===== src/rtl/rbcp_reg_bank.sv =====
// rtl/rbcp_reg_bank.sv - parametrised RBCP byte register page (RW / RO / sticky W1C / pulse)
// Four-stage access pipeline; a single skid entry absorbs the write/read ACK collision.
module rbcp_reg_bank #(
  parameter int                 N_REG      = 32,
  parameter logic [15:0]        ADDR_PAGE  = 16'h0000,
  parameter logic [N_REG-1:0]   RO_MASK    = '0,
  parameter logic [N_REG-1:0]   STKY_MASK  = '0,
  parameter logic [N_REG-1:0]   PULSE_MASK = '0,
  parameter logic [8*N_REG-1:0] RST_VAL    = '0
) (
  input  logic               CLK,
  input  logic               RSTn,
  input  logic [31:0]        LOC_ADDR,
  input  logic               LOC_WE,
  input  logic [7:0]         LOC_WD,
  input  logic               LOC_RE,
  output logic               LOC_ACK,
  output logic [7:0]         LOC_RD,
  input  logic [8*N_REG-1:0] STS_IN,
  output logic [8*N_REG-1:0] REG_OUT,
  output logic [8*N_REG-1:0] PULSE_OUT
);

  localparam int AW = $clog2(N_REG);
  localparam int DW = 8 * N_REG;

  function automatic logic [DW-1:0] expand(input logic [N_REG-1:0] m);
    logic [DW-1:0] r;
    r = '0;
    for (int i = 0; i < N_REG; i++) r[8*i +: 8] = {8{m[i]}};
    return r;
  endfunction

  // Resolve overlapping masks once: RO > STKY > PULSE > RW.
  localparam logic [N_REG-1:0] RO_M    = RO_MASK;
  localparam logic [N_REG-1:0] STKY_M  = STKY_MASK & ~RO_MASK;
  localparam logic [N_REG-1:0] PULSE_M = PULSE_MASK & ~STKY_MASK & ~RO_MASK;
  localparam logic [N_REG-1:0] RW_M    = ~(RO_M | STKY_M | PULSE_M);
  localparam logic [DW-1:0]    RW_BYTES = expand(RW_M);

  logic          s1_vld_q, s1_vld_d, s1_we_q, s1_we_d, s1_oob_q, s1_oob_d;
  logic [AW-1:0] s1_idx_q, s1_idx_d;
  logic [7:0]    s1_wd_q, s1_wd_d;
  logic          s2_vld_q, s2_vld_d, s2_oob_q, s2_oob_d;
  logic [AW-1:0] s2_idx_q, s2_idx_d;
  logic [7:0]    s2_sts_q, s2_sts_d;
  logic          s3_vld_q, s3_vld_d;
  logic [7:0]    s3_data_q, s3_data_d;
  logic          skid_vld_q, skid_vld_d;
  logic [7:0]    skid_data_q, skid_data_d;
  logic          ack_q, ack_d;
  logic [7:0]    rd_q, rd_d;
  logic [DW-1:0] rw_q, rw_d, stky_q, stky_d, pulse_q, pulse_d;
  logic          wr_commit, wr_ack;

  always_comb begin
    s1_vld_d = (LOC_ADDR[31:16] == ADDR_PAGE) && (LOC_WE || LOC_RE);
    s1_we_d  = LOC_WE;
    s1_oob_d = LOC_ADDR[15:0] >= 16'(N_REG);
    s1_idx_d = LOC_ADDR[AW-1:0];
    s1_wd_d  = LOC_WD;

    // A combined WE/RE strobe is treated purely as a write.
    s2_vld_d = s1_vld_q && !s1_we_q;
    s2_oob_d = s1_oob_q;
    s2_idx_d = s1_idx_q;
    s2_sts_d = STS_IN[{s1_idx_q, 3'b000} +: 8];

    s3_vld_d = s2_vld_q;
    if (s2_oob_q)                s3_data_d = 8'h00;
    else if (RO_M[s2_idx_q])     s3_data_d = s2_sts_q;
    else if (STKY_M[s2_idx_q])   s3_data_d = stky_q[{s2_idx_q, 3'b000} +: 8];
    else if (PULSE_M[s2_idx_q])  s3_data_d = 8'h00;
    else                         s3_data_d = rw_q[{s2_idx_q, 3'b000} +: 8];
  end

  always_comb begin
    wr_commit = s1_vld_q && s1_we_q && !s1_oob_q;
    rw_d      = rw_q;
    stky_d    = '0;
    pulse_d   = '0;
    for (int i = 0; i < N_REG; i++) begin
      if (wr_commit && s1_idx_q == AW'(i)) begin
        if (RW_M[i])    rw_d[8*i +: 8]    = s1_wd_q;
        if (PULSE_M[i]) pulse_d[8*i +: 8] = s1_wd_q;
      end
      // Set has priority over a coincident clear.
      if (STKY_M[i])
        stky_d[8*i +: 8] = (stky_q[8*i +: 8] &
                            ~((wr_commit && s1_idx_q == AW'(i)) ? s1_wd_q : 8'h00)) |
                           STS_IN[8*i +: 8];
    end
  end

  always_comb begin
    wr_ack      = s1_vld_q && s1_we_q;
    ack_d       = 1'b0;
    rd_d        = 8'h00;
    skid_vld_d  = skid_vld_q;
    skid_data_d = skid_data_q;
    if (wr_ack) begin
      ack_d = 1'b1;
      if (s3_vld_q) begin
        skid_vld_d  = 1'b1;
        skid_data_d = s3_data_q;
      end
    end else if (skid_vld_q) begin
      ack_d       = 1'b1;
      rd_d        = skid_data_q;
      skid_vld_d  = s3_vld_q;
      skid_data_d = s3_data_q;
    end else if (s3_vld_q) begin
      ack_d = 1'b1;
      rd_d  = s3_data_q;
    end
  end

  always_ff @(posedge CLK or negedge RSTn) begin
    if (!RSTn) begin
      s1_vld_q    <= 1'b0;
      s1_we_q     <= 1'b0;
      s1_oob_q    <= 1'b0;
      s1_idx_q    <= '0;
      s1_wd_q     <= 8'h00;
      s2_vld_q    <= 1'b0;
      s2_oob_q    <= 1'b0;
      s2_idx_q    <= '0;
      s2_sts_q    <= 8'h00;
      s3_vld_q    <= 1'b0;
      s3_data_q   <= 8'h00;
      skid_vld_q  <= 1'b0;
      skid_data_q <= 8'h00;
      ack_q       <= 1'b0;
      rd_q        <= 8'h00;
      rw_q        <= RST_VAL & RW_BYTES;
      stky_q      <= '0;
      pulse_q     <= '0;
    end else begin
      s1_vld_q    <= s1_vld_d;
      s1_we_q     <= s1_we_d;
      s1_oob_q    <= s1_oob_d;
      s1_idx_q    <= s1_idx_d;
      s1_wd_q     <= s1_wd_d;
      s2_vld_q    <= s2_vld_d;
      s2_oob_q    <= s2_oob_d;
      s2_idx_q    <= s2_idx_d;
      s2_sts_q    <= s2_sts_d;
      s3_vld_q    <= s3_vld_d;
      s3_data_q   <= s3_data_d;
      skid_vld_q  <= skid_vld_d;
      skid_data_q <= skid_data_d;
      ack_q       <= ack_d;
      rd_q        <= rd_d;
      rw_q        <= rw_d;
      stky_q      <= stky_d;
      pulse_q     <= pulse_d;
    end
  end

  assign LOC_ACK   = ack_q;
  assign LOC_RD    = rd_q;
  assign REG_OUT   = rw_q;
  assign PULSE_OUT = pulse_q;

endmodule


===== config.mk =====
export PLATFORM = ihp-sg13g2
export DESIGN_NAME = rbcp_reg_bank
export DESIGN_NICKNAME = d
export VERILOG_FILES = /design/src/rtl/rbcp_reg_bank.sv
export SDC_FILE = /design/constraint.sdc
export NUM_CORES = 1
export LEC_CHECK = 0
export BUFFER_PORTS_ARGS = -buffer_cell sg13g2_buf_2
export CAP_MARGIN = 30
export CORE_AREA = 20 20 350 353
export CTS_CLUSTER_DIAMETER = 100
export DETAILED_ROUTE_END_ITERATION = 10
export DIE_AREA = 0 0 370 373
export PLACE_DENSITY = 0.5
export SLEW_MARGIN = 20
export SYNTH_ARGS = -nofsm -noshare
export SYNTH_HDL_FRONTEND = slang
export SYNTH_SLANG_ARGS = --single-unit

===== constraint.sdc =====
create_clock -name CLK -period 1.3 [get_ports CLK]
set_clock_uncertainty 0.05 [all_clocks]
set_input_delay 0.26 -clock CLK [delete_from_list [all_inputs] [get_ports CLK]]
set_output_delay 0.26 -clock CLK [all_outputs]
set_load 0.02 [all_outputs]

=== After elaboration in Yosys (flattened, before gate mapping) ===
Memory sizes are Yosys's and may differ from the RTL's.
Cells that the tools add are included.

* Magnitude comparators: 2
* Multiplexer cells: 15
* Eq/ne operators: 32
* Reductions and logical operators: 43
* Shift-type cells: 2

{| class="wikitable"
|+ Operators by type and width
! operator !! number
|-
| $shiftx 256x9->8 || 2
|-
| $eq 5x5->1 const B || 16
|-
| $mux 8 || 8
|-
| $eq 5x4->1 const B || 8
|-
| $logic_and 1x1->1 || 36
|-
| $eq 5x3->1 const B || 4
|-
| $ge 16x6->1 const B || 1
|-
| $logic_not 16->1 || 1
|-
| $eq 5x2->1 const B || 2
|-
| $mux 1 || 7
|-
| $lt 5x6->1 const B || 1
|-
| $eq 5x1->1 const B || 1
|-
| $logic_not 5->1 || 1
|-
| $logic_not 1->1 || 2
|-
| $ne 2x2->1 const B || 1
|-
| $reduce_and 2->1 || 1
|-
| $reduce_bool 2->1 || 1
|-
| $logic_or 1x1->1 || 1
|}

* Input bits: 300
* Bits in read-only memories: 32
* Logic and storage cells: 142
* Output and inout port bits: 521
* Memories kept: 1
* Flip-flop bits (word level): 314

{| class="wikitable"
|+ Memories
! memory !! depth !! width !! rd ports !! clocked after memory_dff !! wr ports !! line !! source
|-
| (no name shown) || 32 || 1 || 1 || 0 || 0 || 73 || <nowiki>else if (PULSE_M[s2_idx_q]) s3_data_d = 8'h00;</nowiki>
|}

=== Longest topological paths before layout ===
Gate-level depths: netlist (run 1).

* Word-level depth: 4
* Gate-level depth with buffers: 8
* Gate-level depth less buffers: 5

=== Worst setup path after synthesis (run 1) ===
OpenSTA, ideal clock, no wires.

* Kind: register to register
* Start: reg s2_idx_q[2]
* End: reg s3_data_q[2]
* Setup time: 121 ps
* Cell stages (with the launch flop): 7
* Path buffers: 2
* Clock period less this slack: 1149 ps
* Arrival time: 978 ps
* Slack: 151 ps
* Required time: 1129 ps
* Cell sequence: dfrbpq_1 buf_8 buf_4 mux4_1 mux2_1 a221oi_1 nor2_1

* Word-level cells in the longest chain between the ends: 4
* Elaborated cells on any way between the ends: 5
* Classes of those cells: shift (1); mux (3); memory (1)

{| class="wikitable"
|+ RTL lines
! item !! line !! source
|-
| from (decl) || 45 || <nowiki>logic [AW-1:0] s2_idx_q, s2_idx_d;</nowiki>
|-
| from (signal assigned) || 146 || <nowiki>s2_idx_q <= s2_idx_d;</nowiki>
|-
| branches (longest 2 deep; another with $shiftx 256x9->8) || -- ||
|-
| $mux 8 * || 71 || <nowiki>else if (RO_M[s2_idx_q]) s3_data_d = s2_sts_q;</nowiki>
|-
| $mux 8 * || 70 || <nowiki>if (s2_oob_q) s3_data_d = 8'h00;</nowiki>
|-
| net s3_data_d[2] || 48 || <nowiki>logic [7:0] s3_data_q, s3_data_d;</nowiki>
|-
| to (signal assigned) || 149 || <nowiki>s3_data_q <= s3_data_d;</nowiki>
|-
| to (decl) || 48 ||
|}

Mark *: on every way through the listed nets, which the timed path passes. The select of a mux whose other input is x is not followed.
A chain may end at the register's enable or synchronous reset.

=== Worst setup path in the final report (run 1) ===
Same ends and word-level chain as after synthesis.

==> impl_results.md, run 1 <==
- Status: complete, but fails checks
- Failing checks: negative setup slack
- Violation count after the first detailed-route iteration: 390
- FMAX: 0.769 GHz
- Wl on Metal2: 39600 µm
- Layout cell share with drive strength beyond 1: 31.8%
- Deepest clock path buffer count: 3
- Average size of a mapped cell: 22.8 µm²
- Switching Share: 16.4%
- CP Launch Type: register
- Main combinational cell family by area after synthesis: multiplexers
- XOR/XNOR Fraction of Synth Area: 0%
- Wirelength per Cell: 48.2 µm
- R2r setup slk: -0.0004 ns
- Max_cap viols: 0
- Sink Count: 306
- Top cells by area, synth: dfrbpq_1 (55%), mux2_1 (19%), mux4_1 (8.5%)
- Metal4 WL: 500 µm
- Multiplexer share of the synthesized area: 27.3%
- Worst r2r src: s2_idx_q[2]
- Worst Hold Slack: 0.123 ns
- Util after Layout: 31.7%
- Initial antenna violation count: 2
- P&R area growth vs syn: 27.1%
- Worst Path Required: 1.40 ns
- Pwr Total: 22.6 mW
- Unrepaired setup endpoints after global routing: yes
- CP startpoint: s2_idx_q[2]
- Worst-path clk slew: 0.03 ns
- Yosys warnings: 1
- Detail Route Antenna Nets: 0
- Share of total power in sequential cells: 56.6%
- First-pass GRT wire length: 108000 µm
- Worst setup EP type: register
- Max FO, Critical Path: 8
- Simple-Gate Fraction of Synth Area: 4.75%
- Initial Utilization: 24.9%
- Fillers: 6821
- Post-layout min period: 1.30 ns
- Worst Path Class, Setup: reg2reg
- Post-synth top area cell: dfrbpq_1
- Well Taps: 0
- Die H: 373 µm
- DP Area: 31500 µm²
- Cell count after synthesis: 1187
- Critical Path AT: 1.40 ns
- Vias in the first global route: 10800
- Die ar.: 138000 µm²
- Relative slew slack: 84.3%
- FP Rows: 87
- Synth Cell Area: 27000 µm²
- Largest net degree at the start of global routing: 9
- Post-synth top area share: 55.5%
- Cell area power density: 658 nW/µm²
- Routability cong.: 0.643
- Switching power: 3.72 mW
- Sequential area share after synthesis: 55.5%
- Compound-Gate Fraction of Synth Area: 1.50%
- Tot GR Track Use: 7.32%
- Worst hold start: LOC_ADDR[13]
- Post-DR vias/cell: 5.76
- HP Class: in2reg
- Drc violations: 0
- Hold Vio Cnt, Final: 0
- Commonest non-fill, non-tap cells in the layout: buf_2 (346), dfrbpq_1 (301), mux2_1 (278), tielo (256), buf_1 (85)
- #FFs+latches synth: 306
- I/O pin cnt: 821
- Worst skew pair latency: 0.28 ns
- Number of distinct library cells after synthesis: 32
- Post-route cell area: 34400 µm²
- CTS Buf Count: 49
- Total number of vias: 9622
- Overflow after GRT: 0
- Number of H-tree branching levels: 3
- Combinational power share: 5.4%
- CTS tree: built
- Clock share of power: 38.0%
- Max-fanout violation count: 0
- Finish-stage setup viols: 1
- Dpl hpwl: 65600 µm
- Fin crit share: 100%
- Int Pwr: 18.9 mW
- Commonest non-fill, non-tap cell in the layout: buf_2
- Drt total wl: 80400 µm
- Max-slew violations: 0
- Lkg Pwr: 4900 nW
- Metal3 WL: 40300 µm
- Port Buffers: 308
- Worst-margin pin slew: 0.394 ns
- DRT Pass-1 Iters: 6
- Die X: 370 µm
- Setup WS post-layout: -0.000362 ns
- Worst IR Drop VDD: 7000 µV
- CORE AREA: 108000 µm²
- Antenna cell count: 0
- CTS root buffer: buf_16
- Post-layout nets: 1968
- Post-place setup slack: -0.227 ns
==> worst paths after layout <==
check	to	depth (start not counted)
setup / recovery	s3_data_q[2]	6
max in group asynchronous	REG_OUT[181]	3
setup reg to reg	s3_data_q[2]	6
min in group asynchronous	REG_OUT[136]	1
hold reg to reg	s3_vld_q	0
hold / removal	s1_oob_q	3
==> repair_timing <==
item	in CTS	in global routing
gates resized for setup	27	16
pin swaps	18	20
hold buffers	14	0
hold endpoints to repair	14	0
setup buffers	7	4
setup endpoints to repair	25	215
==> per-stage QoR <==
stage                     cells  setup TNS, ns
after floorplan            1442              0
after global placement     1592          -1.09
after detailed placement   1593          -1.48
after CTS                  1666         -0.272
after global routing       1670         -0.928
final                      1670      -0.000362
==> sequential cells by signal, indices dropped and copies added (netlist names), 5 cells and up <==
name / cells
s2_idx_q: 5
skid_data_q: 8
LOC_RD: 8
s1_wd_q: 8
s3_data_q: 8
REG_OUT: 256
s1_idx_q: 5
==> cells in the mapped netlist <==
cell type and number:
inv_1 3, nand4_1 2, o21ai_1 11, nor2_1 55, nor4_1 7, and3_1 1, nand2_1 8, nor2_2 10
nand3_1 11, mux2_1 281, or2_1 2, nand2_2 5, and2_2 1, nor2b_1 11, mux4_1 60, buf_1 300
nor3_1 2, and2_1 4, or3_1 1, nor4_2 2, buf_8 5, a21oi_1 1, nand2b_2 1, dfrbpq_1 306
nand2b_1 19, a22oi_1 14, nand3b_1 1, and4_1 1, tielo 1, a221oi_1 10, buf_2 17, buf_4 34
==> power groups by stage <==
stage / sequential, mW / combinational (mW) / clock, mW
2_1_floorplan: 12.9 / 0.837 / 0
5_1_grt: 12.8 / 1.30 / 9.02
6_report: 12.8 / 1.22 / 8.60
3_5_place_dp: 12.9 / 1.12 / 0
3_3_place_gp: 12.9 / 1.11 / 0
4_1_cts: 12.8 / 1.16 / 8.68
==> critical path: stages, from the launching register on <==
cell	delay (ns)
dfrbpq_2	0.20
buf_8	0.10
buf_8	0.11
mux4_1	0.29
mux4_1	0.28
nor2_2	0.08
nor2_1	0.05
==> cell families after synthesis <==
logic type             Yosys count
buffers and inverters          359
multiplexers                   341
flip-flops                     306
AND/OR/NAND/NOR                144
AO/OA/AOI/OAI                   36
other                            1
==> cell type report <==
type,count,area [µm²],share of cell area (%)
Timing Repair Buffer,531,6020,17.5
Sequential cell,306,15000,43.7
Tie cell,256,1860,5.41
Inverter,3,16.3,0.0475
Clock buffer,51,2290,6.67
Multi-Input combinational cell,521,9150,26.6
Clock inverter,2,18.1,0.0528
==> per-layer routing <==
metal   global-route usage [%]  part of all wire [%]
Metal2                    16.4                    49
Metal5                       0                0.0087
Metal3                    13.2                    50
Metal4                       0                  0.62
Note: power is estimated with default switching activity, not from simulation.
==> inputs of run 2 (changes only) <==
Settings changed: CORE_AREA 20 20 350 353 to 20 20 281 284, DIE_AREA 0 0 370 373 to 0 0 301 304, HOLD_SLACK_MARGIN from default to 0.08, PLACE_DENSITY 0.5 to 0.72.
Clock period 1.3 ns to 1.56 ns, I/O delays scaled along.
==> run 2 against run 1 <==
  * The run now ends clean
  * Sequential power is 17% lower
  * Core utilization is 17 points higher
  * Critical path depth stayed put
  * Count of clock-buffer cells in the layout is 1 lower
  * Wire length is 12% lower
  * Die area is 34% lower
  * Final area is 4.5% lower
  * Largest power group unchanged
  * Highest routed layer is now Metal4
==> impl_results.md, run 2 (synthesis results as in run 1) <==
- Status: completed
- Unrepaired setup endpoints after global routing: no
- I/O pin cnt: 821
- Hold Vio Cnt, Final: 0
- CTS tree: built
- Max-fanout violation count: 0
- Setup WS post-layout: 0.0907 ns
- Tot GR Track Use: 9.70%
- Lkg Pwr: 2440 nW
- Layout cell share with drive strength beyond 1: 27.8%
- Post-layout min period: 1.47 ns
- CP max stage delay: 0.34 ns
- Vias in the first global route: 10500
- Worst r2r src: s2_idx_q[2]
- Deepest clock path buffer count: 3
- Depth of the worst register-to-register path: 6
- Commonest non-fill, non-tap cells in the layout: buf_2 (351), dfrbpq_1 (306), mux2_1 (281), tielo (256), buf_1 (95)
- Port Buffers: 308
- DRT Pass-1 Iters: 4
- Clock share of power: 35.9%
- Antenna cell count: 0
- WHS Path Cells: 0
- Worst-path cell chain: buf_2, buf_2, mux4_1, mux4_1, nor2_1, nor2_1
- Hold EP: s3_vld_q
- Number of H-tree branching levels: 3
- Placed cell count: 1565
- Drt total wl: 71200 µm
- CTS Buf Count: 48
- Switching Share: 15.9%
- Dpl hpwl: 58200 µm
- Slowest stage cell, crit path: mux4_1
- Die X: 301 µm
- Reg-to-Reg End: s3_data_q[4]
- Finished Layout Cells: 1629
- P&R area growth vs syn: 21.4%
- Initial Utilization: 39.8%
- CORE AREA: 68000 µm²
- HP Class: reg2reg
- FP Rows: 69
- Largest net degree at the start of global routing: 9
- Worst hold start: s2_vld_q
- Int Pwr: 15.2 mW
- Initial antenna violation count: 0
- Setup TNS Final: 0 ns
- CP Launch Type: register
- DP Area: 30500 µm²
- Worst setup EP type: register
- R2r setup slk: 0.09 ns
- Total number of vias: 9638
- Switching power: 2.86 mW
- Number of flip-flops in the largest register: 256
- FMAX: 0.681 GHz
- Share of total power in sequential cells: 59.0%
- Drc violations: 0
- CTS root buffer: buf_8
- Worst-margin pin slew: 0.405 ns
- Cell area power density: 550 nW/µm²
- First-pass GRT wire length: 97300 µm
- Commonest non-fill, non-tap cell in the layout: buf_2
- Die H: 304 µm
- Critical Path AT: 1.60 ns
- Worst Path Class, Setup: reg2reg
- Worst Path Required: 1.70 ns
- Well Taps: 0
- Post-place setup slack: 0.0915 ns
- Max-slew violations: 0
- Relative slew slack: 83.9%
- Wirelength per Cell: 43.7 µm
- Worst IR Drop VDD: 9500 µV
- Post-route cell area: 32800 µm²
- Violation count after the first detailed-route iteration: 437
- Die ar.: 91500 µm²
- Overflow after GRT: 0
- Detail Route Antenna Nets: 0
- Combinational power share: 5.1%
- Finish-stage setup viols: 0
- Routability cong.: 0.584
- Max FO, Critical Path: 8
- Fin crit share: 94.2%
- Max_cap viols: 0
- Worst skew pair latency: 0.31 ns
- Worst-path clk slew: 0.03 ns
- Post-layout nets: 1929
- Post-DR vias/cell: 5.92
- Sink Count: 306
## run 2: worst max-delay path by stage
| stage | cells past startpoint | startpoint | endpoint | slack [ns] |
|---|---|---|---|---|
| global route | 5 | s1_vld_q | REG_OUT[116] | 0.0005 |
| CTS | 5 | s1_vld_q | REG_OUT[84] | 0.08 |
| global placement | 6 | s2_idx_q[2] | s3_data_q[4] | 0.1 |
| detailed placement | 6 | s2_idx_q[2] | s3_data_q[4] | 0.09 |
| finish | 6 | s2_idx_q[2] | s3_data_q[4] | 0.09 |
| floorplan | 6 | s2_idx_q[2] | s3_data_q[2] | 0.41 |
## run 2: final cells by class
class,count,area [µm²]
fill,3684,35200
sequential,306,15000
multi-input combinational,521,9080
timing repair buffer,493,4800
clock buffer,50,2070
tie,256,1860
inverter,3,16.3
## run 2: worst max-delay path, delay by kind of cell, from the launching register on
family                 cells  cell delay [ns]
muxes                      2             0.59
and+or+nand+nor            2             0.12
buffers and inverters      2             0.34
DFF                        1             0.23
## run 2: power by group through the flow
stage          Clock [mW]  Combinational, mW  Sequential (mW)
2_1_floorplan           0              0.698             10.7
3_3_place_gp            0              0.833             10.7
3_5_place_dp            0              0.842             10.7
4_1_cts              6.49              0.866             10.6
5_1_grt              6.76              0.973             10.6
6_report             6.48              0.913             10.6
## run 2: timing repair
action / CTS / global route
endpoints found under the setup margin: 0 / 5
setup buffers: 0 / 0
hold buffers: 14 / 0
resized for setup: 0 / 0
endpoints found under the hold margin: 14 / 0
## run 2: routing by layer
metal | vias to the layer above | track usage (%) | wire, µm
Metal3 | 121 | 17.0 | 35400
Metal5 | - | 0 | 0
Metal2 | 4708 | 22.1 | 34700
Metal4 | 0 | 0.180 | 1140
Metal1 | 4809 | - | -
## run 2: stage by stage
stage | hold slack [ns] | utilization (%) | power [mW]
after floorplan | 0.134 | - | 11.4
after global placement | 0.138 | 44.9 | 11.6
after detailed placement | 0.143 | 44.9 | 11.6
after CTS | 0.145 | 48.3 | 18.0
after global routing | 0.141 | 48.3 | 18.4
final | 0.148 | 48.3 | 18.0
==> inputs of run 3 (changes only) <==
Settings changed: CORE_AREA 20 20 281 284 to 30 30 291 294, DIE_AREA 0 0 301 304 to 0 0 321 324.
Clock period 1.56 ns to 1.45 ns, I/O delays scaled along.
==> run 3 against run 2 <==
  * Sequential power up 8%
  * First-iteration DRC count rose by 47%
  * Wire length grew 11%
  * Via count is 4.0% higher
  * Count of clock-buffer cells in the layout unchanged
  * Register-to-register slack lost 0.03 ns
  * Die area is 14% higher
==> impl_results.md, run 3 (synthesis results as in run 1) <==
- Max_cap viols: 0
- Largest net degree at the start of global routing: 9
- CTS tree: built
- Post-DR vias/cell: 6.10
- Combinational power share: 5.2%
- Metal3 WL: 38500 µm
- Number of flip-flops in the largest register: 256
- DRT Pass-1 Iters: 5
- Worst skew pair latency: 0.31 ns
- Fin crit share: 95.5%
- Setup WS post-layout: 0.0648 ns
- Die ar.: 104000 µm²
- Reg-to-Reg End: s3_data_q[5]
- Deepest clock path buffer count: 3
- Antenna cell count: 0
- R2r setup slk: 0.06 ns
- FMAX: 0.722 GHz
- Switching Share: 16.0%
- Slowest stage cell, crit path: mux4_1
- Int Pwr: 16.3 mW
- Routability cong.: 0.621
- Share of total power in sequential cells: 58.9%
- Wl on Metal2: 38600 µm
- Drc violations: 0
- First-pass GRT wire length: 105000 µm
- CP Launch Type: register
- Worst Path Required: 1.58 ns
- Depth of the worst register-to-register path: 6
- Critical Path AT: 1.52 ns
- Sink Count: 306
- Die X: 321 µm
- Port Buffers: 308
- Relative slew slack: 84.9%
- Die H: 324 µm
- Lkg Pwr: 2430 nW
- CTS Buf Count: 48
- Worst IR Drop VDD: 9820 µV
- CORE AREA: 68000 µm²
- Switching power: 3.12 mW
- Initial Utilization: 39.8%
- Detail Route Antenna Nets: 0
- Max FO, Critical Path: 6
- Max-slew violations: 0
- Worst-path cell chain: buf_4, buf_8, mux4_1, mux4_1, nor2_1, nor2_1
- Overflow after GRT: 0
- Multi-input logic area: 9090 µm²
- Drt total wl: 78700 µm
- Worst r2r src: s2_idx_q[2]
- Initial antenna violation count: 0
- Layout cell share with drive strength beyond 1: 28.8%
- Tot GR Track Use: 9.37%
- Worst-path clk slew: 0.02 ns
- Number of H-tree branching levels: 3
- Finish-stage setup viols: 0
- Register area: 15000 µm²
- Fillers: 3627
- Status: completed
- Clock share of power: 35.8%
- Commonest non-fill, non-tap cell in the layout: buf_2
- Post-place setup slack: -0.0454 ns
- P&R area growth vs syn: 22.4%
- Wirelength per Cell: 47.9 µm
- CP Capture Point: s3_data_q[5]
- Commonest non-fill, non-tap cells in the layout: buf_2 (354), dfrbpq_1 (304), mux2_1 (281), tielo (256), buf_1 (93)
- HP Class: in2reg
- I/O pin cnt: 821
- Post-layout nets: 1943
- CP max stage delay: 0.29 ns
- Total number of vias: 10000
- Metal4 WL: 1560 µm
- Worst-margin pin slew: 0.379 ns
- Max-fanout violation count: 0
- CP startpoint: s2_idx_q[2]
- Cell area power density: 588 nW/µm²
- Post-layout min period: 1.39 ns
- Worst Path Class, Setup: reg2reg
- Well Taps: 0
- Worst setup EP type: register
- Hold Vio Cnt, Final: 0
- Dpl hpwl: 64800 µm
- CTS root buffer: buf_8
- Vias in the first global route: 10500
- Worst Hold Slack: 0.131 ns
- FP Rows: 69
- Violation count after the first detailed-route iteration: 641
==> run 3: final cells by class <==
cell class	count	area share [%]
Clock buffer	50	6.26
Tie cell	256	5.61
Timing Repair Buffer	507	15.3
Sequential cell	306	45.3
Inverter	3	0.0493
Multi-Input combinational cell	521	27.5
==> run 3: through the flow <==
step	total power [mW]	std cells	TNS [ns]	utilization (%)	cell area, µm²
floorplan	12.3	1442	0	-	28900
global placement	12.5	1573	-0.0613	45.1	30600
detailed placement	12.5	1574	-0.0873	45.1	30600
CTS	19.4	1639	0	48.5	33000
global route	19.8	1643	-0.0288	48.7	33100
finish	19.5	1643	0	48.7	33100
==> run 3: power by group through the flow <==
stage          clock network, mW  registers [mW]  logic, mW
3_3_place_gp                   0            11.6      0.896
6_report                    6.97            11.5       1.01
2_1_floorplan                  0            11.5      0.751
3_5_place_dp                   0            11.6      0.910
4_1_cts                     6.99            11.5      0.938
5_1_grt                     7.27            11.5       1.07
==> run 3: worst max-delay path, delay by kind of cell, from the launching register on <==
| family | cells | cell delay, ns |
|---|---|---|
| AND/OR/NAND/NOR | 2 | 0.13 |
| buffers and inverters | 2 | 0.28 |
| multiplexers | 2 | 0.54 |
| flip-flops | 1 | 0.24 |
==> run 3: how the worst min path moves through the flow <==
stage	start	end	slack [ns]	cells past startpoint
floorplan	s2_vld_q	s3_vld_q	0.13	0
global placement	s2_vld_q	s3_vld_q	0.14	0
detailed placement	s2_vld_q	s3_vld_q	0.14	0
CTS	LOC_ADDR[13]	s1_oob_q	0.13	3
global route	LOC_ADDR[22]	s1_vld_q	0.13	4
finish	LOC_ADDR[13]	s1_oob_q	0.13	3
==> run 3: timing repair <==
action                     in CTS  in global routing
hold buffers                   14                  0
hold endpoints to repair       14                  0
setup buffers                   1                  4
gates resized for setup         2                  7
setup endpoints to repair       4                 38
pin swaps                       1                  4
==> run 3: metal layers <==
metal   share of wire [%]  GRT usage, %
Metal5                  0             0
Metal4                2.0         0.213
Metal3                 49          16.1
Metal2                 49          21.7
